[src/rtl/stack_arbiter.sv]
// Two-client push/pop arbiter and sequencer for a LIFO stack.
// Define STACK_ARB_FIXED_PRIO_EN for fixed priority (client 0 first).
module stack_arbiter #(
  parameter int WIDTH = 8,
  parameter int DEPTH = 16,
  parameter int CW    = $clog2(DEPTH+1)
) (
  input  logic             clk,
  input  logic             reset,
  input  logic [1:0]       req,
  input  logic [1:0]       op,
  input  logic [WIDTH-1:0] wdata0,
  input  logic [WIDTH-1:0] wdata1,
  output logic [1:0]       done,
  output logic             err,
  output logic [WIDTH-1:0] rdata,
  output logic             stk_push,
  output logic             stk_pop,
  output logic [WIDTH-1:0] stk_wdata,
  input  logic [WIDTH-1:0] stk_rdata,
  output logic [CW-1:0]    count,
  output logic             full,
  output logic             empty
);

  typedef enum logic [1:0] {
    IDLE  = 2'd0,
    ISSUE = 2'd1,
    DONE  = 2'd2
  } state_t;

  localparam logic [CW-1:0] FULL_C = CW'(DEPTH);

  state_t           state_q, state_d;
  logic             gnt_q, gnt_d;
  logic             op_q, op_d;
  logic             ill_q, ill_d;
  logic [WIDTH-1:0] wdata_q, wdata_d;
  logic [WIDTH-1:0] rdata_q, rdata_d;
  logic [CW-1:0]    count_q, count_d;
  logic             win;

`ifdef STACK_ARB_FIXED_PRIO_EN
  always_comb begin
    win = ~req[0];
  end
`else
  logic ptr_q, ptr_d;

  always_comb begin
    win = (req == 2'b11) ? ptr_q : req[1];
    ptr_d = ptr_q;
    if (state_q == IDLE && |req) begin
      ptr_d = ~win;
    end
  end

  always_ff @(posedge clk or negedge reset) begin
    if (!reset) begin
      ptr_q <= 1'b0;
    end else begin
      ptr_q <= ptr_d;
    end
  end
`endif

  always_comb begin
    state_d = state_q;
    gnt_d   = gnt_q;
    op_d    = op_q;
    ill_d   = ill_q;
    wdata_d = wdata_q;
    rdata_d = rdata_q;
    count_d = count_q;
    unique case (state_q)
      IDLE: begin
        if (|req) begin
          gnt_d   = win;
          op_d    = op[win];
          wdata_d = win ? wdata1 : wdata0;
          ill_d   = op[win] ? full : empty;
          state_d = ISSUE;
        end
      end
      ISSUE: begin
        if (!ill_q) begin
          if (op_q) begin
            count_d = count_q + CW'(1);
          end else begin
            count_d = count_q - CW'(1);
            rdata_d = stk_rdata;
          end
        end
        state_d = DONE;
      end
      DONE: begin
        state_d = IDLE;
      end
      default: begin
        state_d = IDLE;
      end
    endcase
  end

  always_ff @(posedge clk or negedge reset) begin
    if (!reset) begin
      state_q <= IDLE;
      gnt_q   <= 1'b0;
      op_q    <= 1'b0;
      ill_q   <= 1'b0;
      wdata_q <= '0;
      rdata_q <= '0;
      count_q <= '0;
    end else begin
      state_q <= state_d;
      gnt_q   <= gnt_d;
      op_q    <= op_d;
      ill_q   <= ill_d;
      wdata_q <= wdata_d;
      rdata_q <= rdata_d;
      count_q <= count_d;
    end
  end

  // Strobes and done are decoded from registered state only.
  always_comb begin
    stk_push  = (state_q == ISSUE) & op_q & ~ill_q;
    stk_pop   = (state_q == ISSUE) & ~op_q & ~ill_q;
    stk_wdata = wdata_q;
    done[0]   = (state_q == DONE) & ~gnt_q;
    done[1]   = (state_q == DONE) & gnt_q;
    err       = (state_q == DONE) & ill_q;
    rdata     = rdata_q;
    count     = count_q;
    full      = (count_q == FULL_C);
    empty     = (count_q == '0);
  end

endmodule

[config.mk]
export PLATFORM = asap7
export DESIGN_NAME = stack_arbiter
export DESIGN_NICKNAME = d
export VERILOG_FILES = /design/src/rtl/stack_arbiter.sv
export SDC_FILE = /design/constraint.sdc
export NUM_CORES = 1
export LEC_CHECK = 0
export ABC_AREA = 1
export BUFFER_PORTS_ARGS = -buffer_cell BUFx4_ASAP7_75t_R
export CAP_MARGIN = 20
export CORE_MARGIN = 1
export CORE_UTILIZATION = 51
export CORNER = BC
export DETAILED_ROUTE_END_ITERATION = 16
export HOLD_SLACK_MARGIN = 8.0
export PLACE_DENSITY_LB_ADDON = 0.2
export REMOVE_ABC_BUFFERS = 1
export SETUP_SLACK_MARGIN = 10.0
export SLEW_MARGIN = 20
export SYNTH_ARGS = -nofsm -noshare
export SYNTH_HDL_FRONTEND = slang
export SYNTH_SLANG_ARGS = --single-unit
export TNS_END_PERCENT = 100
[constraint.sdc]
# times in ps, capacitances in fF
create_clock -name clk -period 249 [get_ports clk]
set_clock_uncertainty 20 [all_clocks]
set_input_delay 0 -clock clk [delete_from_list [all_inputs] [get_ports clk]]
set_output_delay 0 -clock clk [all_outputs]
set_load 5 [all_outputs]
==> impl_summary.txt, run 1 <==
----------------------------------------------------
[Yosys]
  Top cell type by total area after synthesis ... DFFASRHQNx1
  Leading post-synthesis cells by cell area ... DFFASRHQNx1 (46%), AO21x1 (10%), AND3x1 (9.4%)
  Post-synthesis adder-cell area fraction ... 0.910%
  Synth Cell Area ... 22.4 um2
  Flop and latch count out of synthesis ... 27
  Sequential-to-total area share from yosys stat ... 45.6%
  Compound-cell area share of the yosys netlist ... 18.8%
  Yosys warning total ... 1
  XOR/XNOR share of the synthesized area ... 3.57%
  Share of the synthesized area in the top cell type ... 45.6%
  Mean instance size in the synthesized netlist ... 0.137 um2
  Post-synthesis simple-gate area fraction ... 21.2%
  Syn Inst Count ... 164
  Number of library cell types mapped by synthesis ... 27
  Main combinational cell family by area after synthesis ... simple AND/OR/NAND/NOR gates

[Critical path]
  Worst EP arrival ... 201 ps
  Worst R2R Start ... ptr_q$_DFFE_PN0P_
  Crit. End Element ... primary output
  Biggest fanout along the worst timing path ... 13
  Worst setup path start ... state_q[0]$_DFFE_PN0P_
  Critical path required time ... 229 ps
  Setup Crit Path Kind ... reg2out
  Critical path startpoint category ... flop

[Finish]
  Post-layout net count ... 368
  Share of layout cells above drive strength 1 ... 54.5%
  Layout overhead on the synthesized area ... 64.7%
  Filler cell count in the final layout ... 158
  Highest-count cells in the layout ignoring fill and taps ... BUFx2 (94), BUFx4 (57), INVx1 (28)
  Final Instance Area ... 37.0 um2
  Most common cell after layout, fill and taps aside ... BUFx2
  Final cell count without fillers ... 384
  Antenna diode count ... 0

[Route]
  Routed wire length ... 633 um
  Routed via count divided by cell count ... 5.65
  First-pass DRT Iterations ... 3
  Via count ... 2,171
  1st-iter DRT viols ... 11
  Mean routed wirelength per cell ... 1.65 um
  Drc violations ... 0
  Remaining number of nets flagged by the antenna check after routing ... 0

[Clock tree]
  CTS tree ... built
  Number of sinks driven by the clock tree ... 27
  Number of buffers on the longest clock path ... 2
  Count of buffers added by post-CTS timing repair for setup ... 0
  H-Tree Depth ... 1
  Number of buffers created by CTS ... 3
  Root Buffer ... BUFx2
  Worst-skew pair later-pin latency ... 38 ps
  Clk slew on worst S/H paths ... 32 ps

[Floorplan]
  Total I/O pin count ... 58
  Overall die width ... 8.63 um
  Number of core rows ... 24
  Die span in y ... 8.63 um
  Core area ... 42.7 um2
  Starting density of the core ... 52.6%
  Overall die area ... 74.5 um2

[Placed design]
  Number of port buffers ... 57
  Placed cell count ... 290
  Placement-stage worst setup slack ... 61.7 ps
  Placed cell areas ... 30.1 um2
  Estimated wirelength of the detail-placed design ... 344 um
  RD Place Congestion ... 0.501

[Power]
  PnR Total Power ... 0.00129 W
  Leak Pwr ... 19.6 nW
  Worst IR Drop VDD ... 7.70 mV
  Areal power density over the cells ... 34,900 nW/um2

[Global routing]
  Grt total ovfl ... 0
  Vias in the first global route ... 2,272
  Wire length of the first global-routing pass ... 1030 um
  Maximum number of pins on one net before global-route repair ... 28
  Global-route layer with the greatest usage ... M3
  M4 track demand over resource ... 2.56%
  M2 usage ... 20.0%
  M3 track utilization from global routing ... 24.2%
  Overall track demand over capacity in global routing ... 10.6%

[Timing]
  Count of final setup violators ... 0
  Setup TNS Final ... 0 ps
  Max Clk Rate ... 4520 MHz
  Number of max-slew violations in the final report ... 0
  Post-layout min period ... 221 ps
  Share of the clock period used by the worst path ... 88.9%
  Slew at the pin with the worst max-slew slack ... 91.0 ps
  Minimum setup slack in the final design ... 27.5 ps
  Unrepaired setup endpoints after global routing ... false
  Rel. slew slack ... 71.6%
  Number of hold violations in the final report ... 0

[Flow run]
  Max-cap violation count ... 0

[Status]
  Status ... complete, no violations

[Hold path]
  Start point of the worst hold path ... req[0]
  Path class of the lowest-slack min-delay path ... in2reg

----------------------------------------------------
cell families (layout without fill, tap and decap cells):
family / count (synthesis) / after routing
buffers and inverters: 37 / 183
DFF: 27 / 27
AOI/OAI and AO/OA: 43 / 43
and+or+nand+nor: 50 / 50
other: 1 / 27
adders and majority gates: 1 / 1
xor gates and xnor gates: 5 / 5
path summary, 6_finish.rpt:
| path | end | slack, ps | cells past startpoint |
|---|---|---|---|
| setup / recovery | stk_pop | 28 | 5 |
| hold / removal | op_q$_DFFE_PN0P_ | 11 | 5 |
| setup reg to reg | stk_wdata[3]$_DFFE_PN0P_ | 33 | 6 |
| hold reg to reg | count[2]$_DFFE_PN0P_ | 33 | 1 |
| max in group asynchronous | stk_wdata[2]$_DFFE_PN0P_ | 172 | 6 |
| min in group asynchronous | rdata[3]$_DFFE_PN0P_ | 12 | 6 |
cells in the mapped netlist, drive strengths merged:
cell and n:
DFFASRHQN 27, XNOR2 1, AND3 24, OA21 1
TIEHI 1, NOR2 5, NAND3 2, XOR2 4
FA 1, AOI21 4, AO21 32, AND2 14
BUF 6, AOI211 1, OAI21 5, NAND2 5
INV 31
power breakdown:
group	switching, W	total [W]	internal (W)
sequential	0.0000595	0.000334	0.000275
combinational	0.000445	0.000887	0.000442
clock	0.0000481	0.0000698	0.0000217
stage by stage:
step / utilization (%) / hold slack [ps]
after floorplan: - / -36.9
after global placement: 70.5 / -10.8
after detailed placement: 70.5 / -10.4
after CTS: 86.6 / 8.89
after global routing: 86.6 / 12.5
final: 86.6 / 11.4
repair_timing:
| action | 4_1_cts | 5_1_grt |
|---|---|---|
| endpoints found under the hold margin | 48 | 0 |
| hold buffers | 90 | 0 |
| gates resized for setup | 0 | 0 |
flip-flops by register name, summed over array words and instances (netlist names):
register and count:
rdata 8, stk_wdata 8, count 5, state_q 2, gnt_q 1, ill_q 1, op_q 1, ptr_q 1
critical path: stages (launching register included):
cell,delay (ps)
DFFASRHQNx1,62
NOR2x2,21
AND2x4,27
NAND2x2,20
INVx1,8
BUFx4,22
metal layers:
layer	share of wire, %	up-vias	wire length, um
M7	0	-	0
M2	30	1146	193
M6	0	0	0
M5	6.3	0	40
M1	-	838	-
M4	8.7	44	55
M3	54	143	344
final cells by class:
type	count	area (um2)	share of cell area, %
multi-input cells	99	9.97	27.0
flip-flops and latches	27	10.2	27.7
well taps	48	1.40	3.79
tie cells	27	1.18	3.20
inverters	31	1.41	3.83
clock buffers	4	0.292	0.789
repair buffers	148	12.5	33.7
No activity file was read; power rests on OpenSTA's default activity.
==> inputs of run 2 (changes only) <==
--- a/config.mk
+++ b/config.mk
@@ -15,7 +15,7 @@
 export HOLD_SLACK_MARGIN = 8.0
 export PLACE_DENSITY_LB_ADDON = 0.2
 export REMOVE_ABC_BUFFERS = 1
-export SETUP_SLACK_MARGIN = 10.0
+export SETUP_SLACK_MARGIN = 50.0
 export SLEW_MARGIN = 20
 export SYNTH_ARGS = -nofsm -noshare
 export SYNTH_HDL_FRONTEND = slang
==> run 2 against run 1 <==
  * Critical path depth rose by 2
  * Sequential share of layout area down 1.5 points
  * Cell count up 6.8%
  * Combinational power is 0.5% lower
  * Register-to-register slack improved by 20 ps
  * Non-clock buffer count rose by 26
==> impl_summary.txt, run 2 (same netlist as run 1, synthesis figures left out) <==
----------------------------------------------------
[Critical path]
  Worst R2R Start ... state_q[1]$_DFFE_PN0P_
  Worst-path cell chain ... INVx3, NOR2x2, AND2x4, BUFx3, AND3x1, BUFx2, AO21x2
  Critical path required time ... 257 ps
  Delay contributed by the slowest stage of the critical path ... 54 ps
  Setup Crit Path Kind ... reg2reg
  Biggest fanout along the worst timing path ... 12
  Crit. End Element ... flop
  Worst setup path start ... state_q[1]$_DFFE_PN0P_
  Critical path startpoint category ... flop
  R2r worst-path depth ... 7
  Worst R2R End ... rdata[7]$_DFFE_PN0P_
  Worst EP arrival ... 204 ps
  Worst-case register-to-register setup slack ... 53 ps
  Cell with the largest stage delay on the worst path ... DFFASRHQNx1

[Clock tree]
  H-Tree Depth ... 1
  Number of buffers on the longest clock path ... 2
  Clk slew on worst S/H paths ... 35 ps
  Worst-skew pair later-pin latency ... 40 ps
  Number of buffers created by CTS ... 3
  Root Buffer ... BUFx2
  Number of sinks driven by the clock tree ... 27
  CTS tree ... built

[Route]
  First-pass DRT Iterations ... 3
  Drc violations ... 0
  Remaining number of nets flagged by the antenna check after routing ... 0
  Routed via count divided by cell count ... 5.81
  Routed wire length ... 734 um
  Via count ... 2,384
  Mean routed wirelength per cell ... 1.79 um
  M3 WL post-DR ... 398 um
  1st-iter DRT viols ... 30
  Length of routed M4 wiring ... 85 um
  DRT M2 WL ... 204 um

[Placed design]
  RD Place Congestion ... 0.501
  Number of port buffers ... 57
  Placement-stage worst setup slack ... 61.7 ps
  Estimated wirelength of the detail-placed design ... 344 um

[Global routing]
  Wire length of the first global-routing pass ... 1100 um
  Overall track demand over capacity in global routing ... 11.8%
  Vias in the first global route ... 2,384
  Maximum number of pins on one net before global-route repair ... 28
  Grt total ovfl ... 0

[Finish]
  Utilization after layout ... 91.5%
  Post-layout net count ... 394
  Share of layout cells above drive strength 1 ... 58.0%
  Antenna diode count ... 0
  Most common cell after layout, fill and taps aside ... BUFx2
  Highest-count cells in the layout ignoring fill and taps ... BUFx2 (111), BUFx4 (57), INVx1 (28)
  Layout overhead on the synthesized area ... 74.1%

[Floorplan]
  Number of core rows ... 24
  Die span in y ... 8.63 um
  Total I/O pin count ... 58
  Starting density of the core ... 52.6%
  Overall die area ... 74.5 um2
  Overall die width ... 8.63 um
  Core area ... 42.7 um2

[Hold path]
  Path class of the lowest-slack min-delay path ... in2async

[Timing]
  Share of the clock period used by the worst path ... 78.8%
  Setup TNS Final ... 0 ps
  Post-layout min period ... 196 ps
  Number of max-slew violations in the final report ... 0
  Worst hold slack ... 7.59 ps
  Max Clk Rate ... 5100 MHz
  Slew at the pin with the worst max-slew slack ... 92.6 ps
  Count of final setup violators ... 0
  Minimum setup slack in the final design ... 52.8 ps
  Number of hold violations in the final report ... 0
  Unrepaired setup endpoints after global routing ... false
  Rel. slew slack ... 71.1%

[Flow run]
  Max-cap violation count ... 0

[Status]
  Status ... complete, no violations

[Power]
  Areal power density over the cells ... 33,000 nW/um2
  Leak Pwr ... 21.2 nW
  Worst IR Drop VDD ... 6.58 mV

----------------------------------------------------
[run 2: cell count changes in the layout (fill, tap and decap cells not counted), sizes merged]
cell	change
BUF	+26
[run 2: cell type report]
| class | instances | area (um2) |
|---|---|---|
| Sequential cell | 27 | 10.2 |
| Multi-Input combinational cell | 99 | 10.0 |
| Tie cell | 27 | 1.18 |
| Inverter | 31 | 1.43 |
| Fill cell | 118 | 3.63 |
| Clock buffer | 4 | 0.292 |
| Timing Repair Buffer | 174 | 14.5 |
| Tap cell | 48 | 1.40 |
[run 2: per-layer routing]
metal | part of all wire (%) | track usage (%)
M7 | 0 | 0
M6 | 0 | 0
M5 | 6.1 | 5.87
M4 | 12 | 3.27
M3 | 54 | 26.3
M2 | 28 | 21.9
[run 2: critical path, delay by kind of cell (launching register included)]
| family | cells | cell delay (ps) |
|---|---|---|
| DFF | 1 | 54 |
| and+or+nand+nor | 3 | 50 |
| buffers and inverters | 3 | 45 |
| AOI/OAI and AO/OA | 1 | 11 |
[run 2: report_power, final]
part | switching, W | internal, W
clock | 0.0000515 | 0.0000217
sequential | 0.0000578 | 0.000275
combinational | 0.000453 | 0.000430
[run 2: worst max path at each step]
stage                            to  slack, ps  cells past startpoint
2_1_floorplan  count[4]$_DFFE_PN0P_         32                      7
3_3_place_gp      ptr_q$_DFFE_PN0P_         65                      5
3_5_place_dp      ptr_q$_DFFE_PN0P_         62                      5
4_1_cts                     stk_pop         52                      6
5_1_grt        count[4]$_DFFE_PN0P_         46                      7
6_report       rdata[7]$_DFFE_PN0P_         53                      7
[run 2: through the flow]
stage / instance area, um2 / std cells / power (W)
CTS: 38.1 / 399 / 0.00122
finish: 39.1 / 410 / 0.00129
global route: 39.1 / 410 / 0.00132
detailed placement: 30.1 / 290 / 0.00109
floorplan: 22.8 / 184 / 0.000896
global placement: 30.1 / 290 / 0.00108
[run 2: timing repair]
item                                    in CTS  in global routing
endpoints found under the hold margin       48                  3
hold buffers                               102                  5
setup buffers                                3                  6
pin swaps                                    1                  0
endpoints found under the setup margin       1                 21
gates resized for setup                      0                  2
==> inputs of run 3 (changes only) <==
--- a/config.mk
+++ b/config.mk
@@ -9,7 +9,7 @@
 export BUFFER_PORTS_ARGS = -buffer_cell BUFx4_ASAP7_75t_R
 export CAP_MARGIN = 20
 export CORE_MARGIN = 1
-export CORE_UTILIZATION = 51
+export CORE_UTILIZATION = 46
 export CORNER = BC
 export DETAILED_ROUTE_END_ITERATION = 16
 export HOLD_SLACK_MARGIN = 8.0
==> constraint.sdc (replaced) <==
# times in ps, capacitances in fF
create_clock -name clk -period 170 [get_ports clk]
set_clock_uncertainty 20 [all_clocks]
set_input_delay 0 -clock clk [delete_from_list [all_inputs] [get_ports clk]]
set_output_delay 0 -clock clk [all_outputs]
set_load 5 [all_outputs]
==> run 3 against run 2 <==
  * The run now ends with negative hold slack, negative setup slack unresolved
  * Clock-buffer cell count did not move
  * First-iteration DRC count up 63%
  * Utilization is 5.6 points higher
  * Design area up 16%
  * Die area increased by 8.3%
  * Critical path depth fell by 1
  * Clock power rose by 99%
  * Cell count rose by 9.8%
  * Sequential share of layout area fell by 3.6 points
  * Largest power group unchanged
==> impl_summary.txt, run 3 (same netlist as run 1, synthesis figures left out) <==
----------------------------------------------------
[Finish]
  Highest-count cells in the layout ignoring fill and taps ... BUFx2 (105), BUFx3 (47), BUFx6f (32)
  Antenna diode count ... 0
  Share of layout cells above drive strength 1 ... 67.8%
  Post-layout net count ... 432
  Area occupied by multi-input gates ... 10.8 um2
  Layout overhead on the synthesized area ... 102%
  Most common cell after layout, fill and taps aside ... BUFx2
  Sequential cell area ... 10.2 um2
  Filler cell count in the final layout ... 60

[Critical path]
  Worst EP arrival ... 169 ps
  Cell with the largest stage delay on the worst path ... DFFASRHQNx1
  Delay contributed by the slowest stage of the critical path ... 55 ps
  Critical path required time ... 150 ps
  Biggest fanout along the worst timing path ... 3
  Crit. End Element ... primary output
  Setup Crit Path Kind ... reg2out
  Critical path startpoint category ... flop
  Worst-path cell chain ... INVx3, NOR2x2, AND2x4, NAND2x2, INVx2, BUFx6f

[Clock tree]
  CTS tree ... built
  Number of sinks driven by the clock tree ... 27
  Worst-skew pair later-pin latency ... 40 ps
  Clk slew on worst S/H paths ... 37 ps
  H-Tree Depth ... 1
  Root Buffer ... BUFx2
  Number of buffers on the longest clock path ... 2
  Number of buffers created by CTS ... 3

[Timing]
  Worst hold slack ... -1.48 ps
  Max Clk Rate ... 5300 MHz
  Number of max-slew violations in the final report ... 0
  Post-layout min period ... 189 ps
  Share of the clock period used by the worst path ... 111%
  Unrepaired setup endpoints after global routing ... true
  Rel. slew slack ... 70.3%
  Minimum setup slack in the final design ... -18.6 ps
  Slew at the pin with the worst max-slew slack ... 95.1 ps
  Count of final setup violators ... 32
  Number of hold violations in the final report ... 2

[Power]
  Internal power summed over all cells ... 0.00143 W
  Leak Pwr ... 27.6 nW
  Fraction of power consumed by sequential logic ... 19.7%
  Proportion of power drawn by the clock network ... 5.9%
  Areal power density over the cells ... 54,200 nW/um2
  Worst IR Drop VDD ... 11.8 mV
  Part of the total power dissipated in combinational logic ... 74.4%
  Psw ... 0.00103 W
  Fraction of power spent switching nets ... 41.9%

[Global routing]
  Maximum number of pins on one net before global-route repair ... 28
  Wire length of the first global-routing pass ... 1090 um
  Grt total ovfl ... 0
  Overall track demand over capacity in global routing ... 10.9%
  Vias in the first global route ... 2,359

[Placed design]
  Estimated wirelength of the detail-placed design ... 358 um
  RD Place Congestion ... 0.538
  Number of port buffers ... 57
  Placement-stage worst setup slack ... 2.97 ps

[Floorplan]
  Total I/O pin count ... 58
  Overall die width ... 8.98 um
  Number of core rows ... 25
  Die span in y ... 8.98 um
  Core area ... 46.7 um2
  Overall die area ... 80.7 um2
  Starting density of the core ... 48.1%

[Route]
  Drc violations ... 0
  Routed via count divided by cell count ... 6.51
  Remaining number of nets flagged by the antenna check after routing ... 0
  Routed wire length ... 1030 um
  1st-iter DRT viols ... 49
  First-pass DRT Iterations ... 3
  Mean routed wirelength per cell ... 2.28 um
  Via count ... 2,928

[Hold path]
  Path class of the lowest-slack min-delay path ... in2reg

[Flow run]
  Max-cap violation count ... 0

[Status]
  Status ... complete, but fails checks
  Violated checks ... negative hold slack, negative setup slack

----------------------------------------------------
[run 3: cell types whose count changed in the layout (fill, tap and decap cells not counted), sizes merged]
cell / previous run / this run
BUF: 178 / 215
INV: 31 / 32
[run 3: timing repair]
item	in CTS	in global routing
hold buffers	75	27
endpoints found under the setup margin	55	55
cloned	2	0
setup buffers	24	15
pin swaps	12	20
hold endpoints to repair	48	13
gates resized for setup	76	29
[run 3: path summary, 6_finish.rpt]
check                                        from                  endpoint  slack (ps)  cells after the start
max                        state_q[1]$_DFFE_PN0P_                   stk_pop         -19                      6
min                                        req[0]    state_q[0]$_DFFE_PN0P_          -1                      5
max reg2reg                state_q[0]$_DFFE_PN0P_      rdata[2]$_DFFE_PN0P_         -16                      6
min reg2reg                  rdata[2]$_DFFE_PN0P_      rdata[2]$_DFFE_PN0P_          35                      2
max in group asynchronous                   reset      rdata[5]$_DFFE_PN0P_          91                      6
min in group asynchronous                   reset  stk_wdata[7]$_DFFE_PN0P_          10                      6
[run 3: critical path, delay by kind of cell, from the launching register on]
family                 cells  cell delay (ps)
flip-flops                 1               55
AND/OR/NAND/NOR            3               37
buffers and inverters      3               34
[run 3: final cells by class]
cell class | count | share of cell area, %
Tie cell | 27 | 2.61
Clock buffer | 4 | 0.997
Sequential cell | 27 | 22.6
Timing Repair Buffer | 211 | 42.6
Multi-Input combinational cell | 99 | 23.9
Tap cell | 50 | 3.22
Inverter | 31 | 3.93
Timing Repair inverter | 1 | 0.161
[run 3: routing by layer]
metal  vias up  wire (um)  track usage, %
M7           -          0               0
M6           0          0               0
M5           0         74            4.56
M4          95        127            2.52
M3         367        556            23.8
M2        1500        269            22.0
M1         966          -               -
[run 3: power groups by stage]
| stage | registers [W] | logic [W] | clock network, W |
|---|---|---|---|
| 4_1_cts | 0.000454 | 0.00155 | 0.000140 |
| 2_1_floorplan | 0.000502 | 0.000811 | 0 |
| 3_5_place_dp | 0.000479 | 0.00119 | 0 |
| 3_3_place_gp | 0.000478 | 0.00118 | 0 |
| 6_report | 0.000483 | 0.00183 | 0.000146 |
| 5_1_grt | 0.000487 | 0.00185 | 0.000149 |
[run 3: through the flow]
| step | TNS [ps] | instance area (um2) | utilization (%) | std cells | power (W) |
|---|---|---|---|---|---|
| global route | -428 | 45.3 | 97.1 | 450 | 0.00249 |
| global placement | 0 | 31.1 | 66.7 | 303 | 0.00166 |
| detailed placement | 0 | 31.1 | 66.7 | 303 | 0.00167 |
| CTS | -129 | 41.1 | 88.1 | 408 | 0.00215 |
| finish | -354 | 45.3 | 97.1 | 450 | 0.00246 |
| floorplan | -184 | 22.8 | - | 184 | 0.00131 |
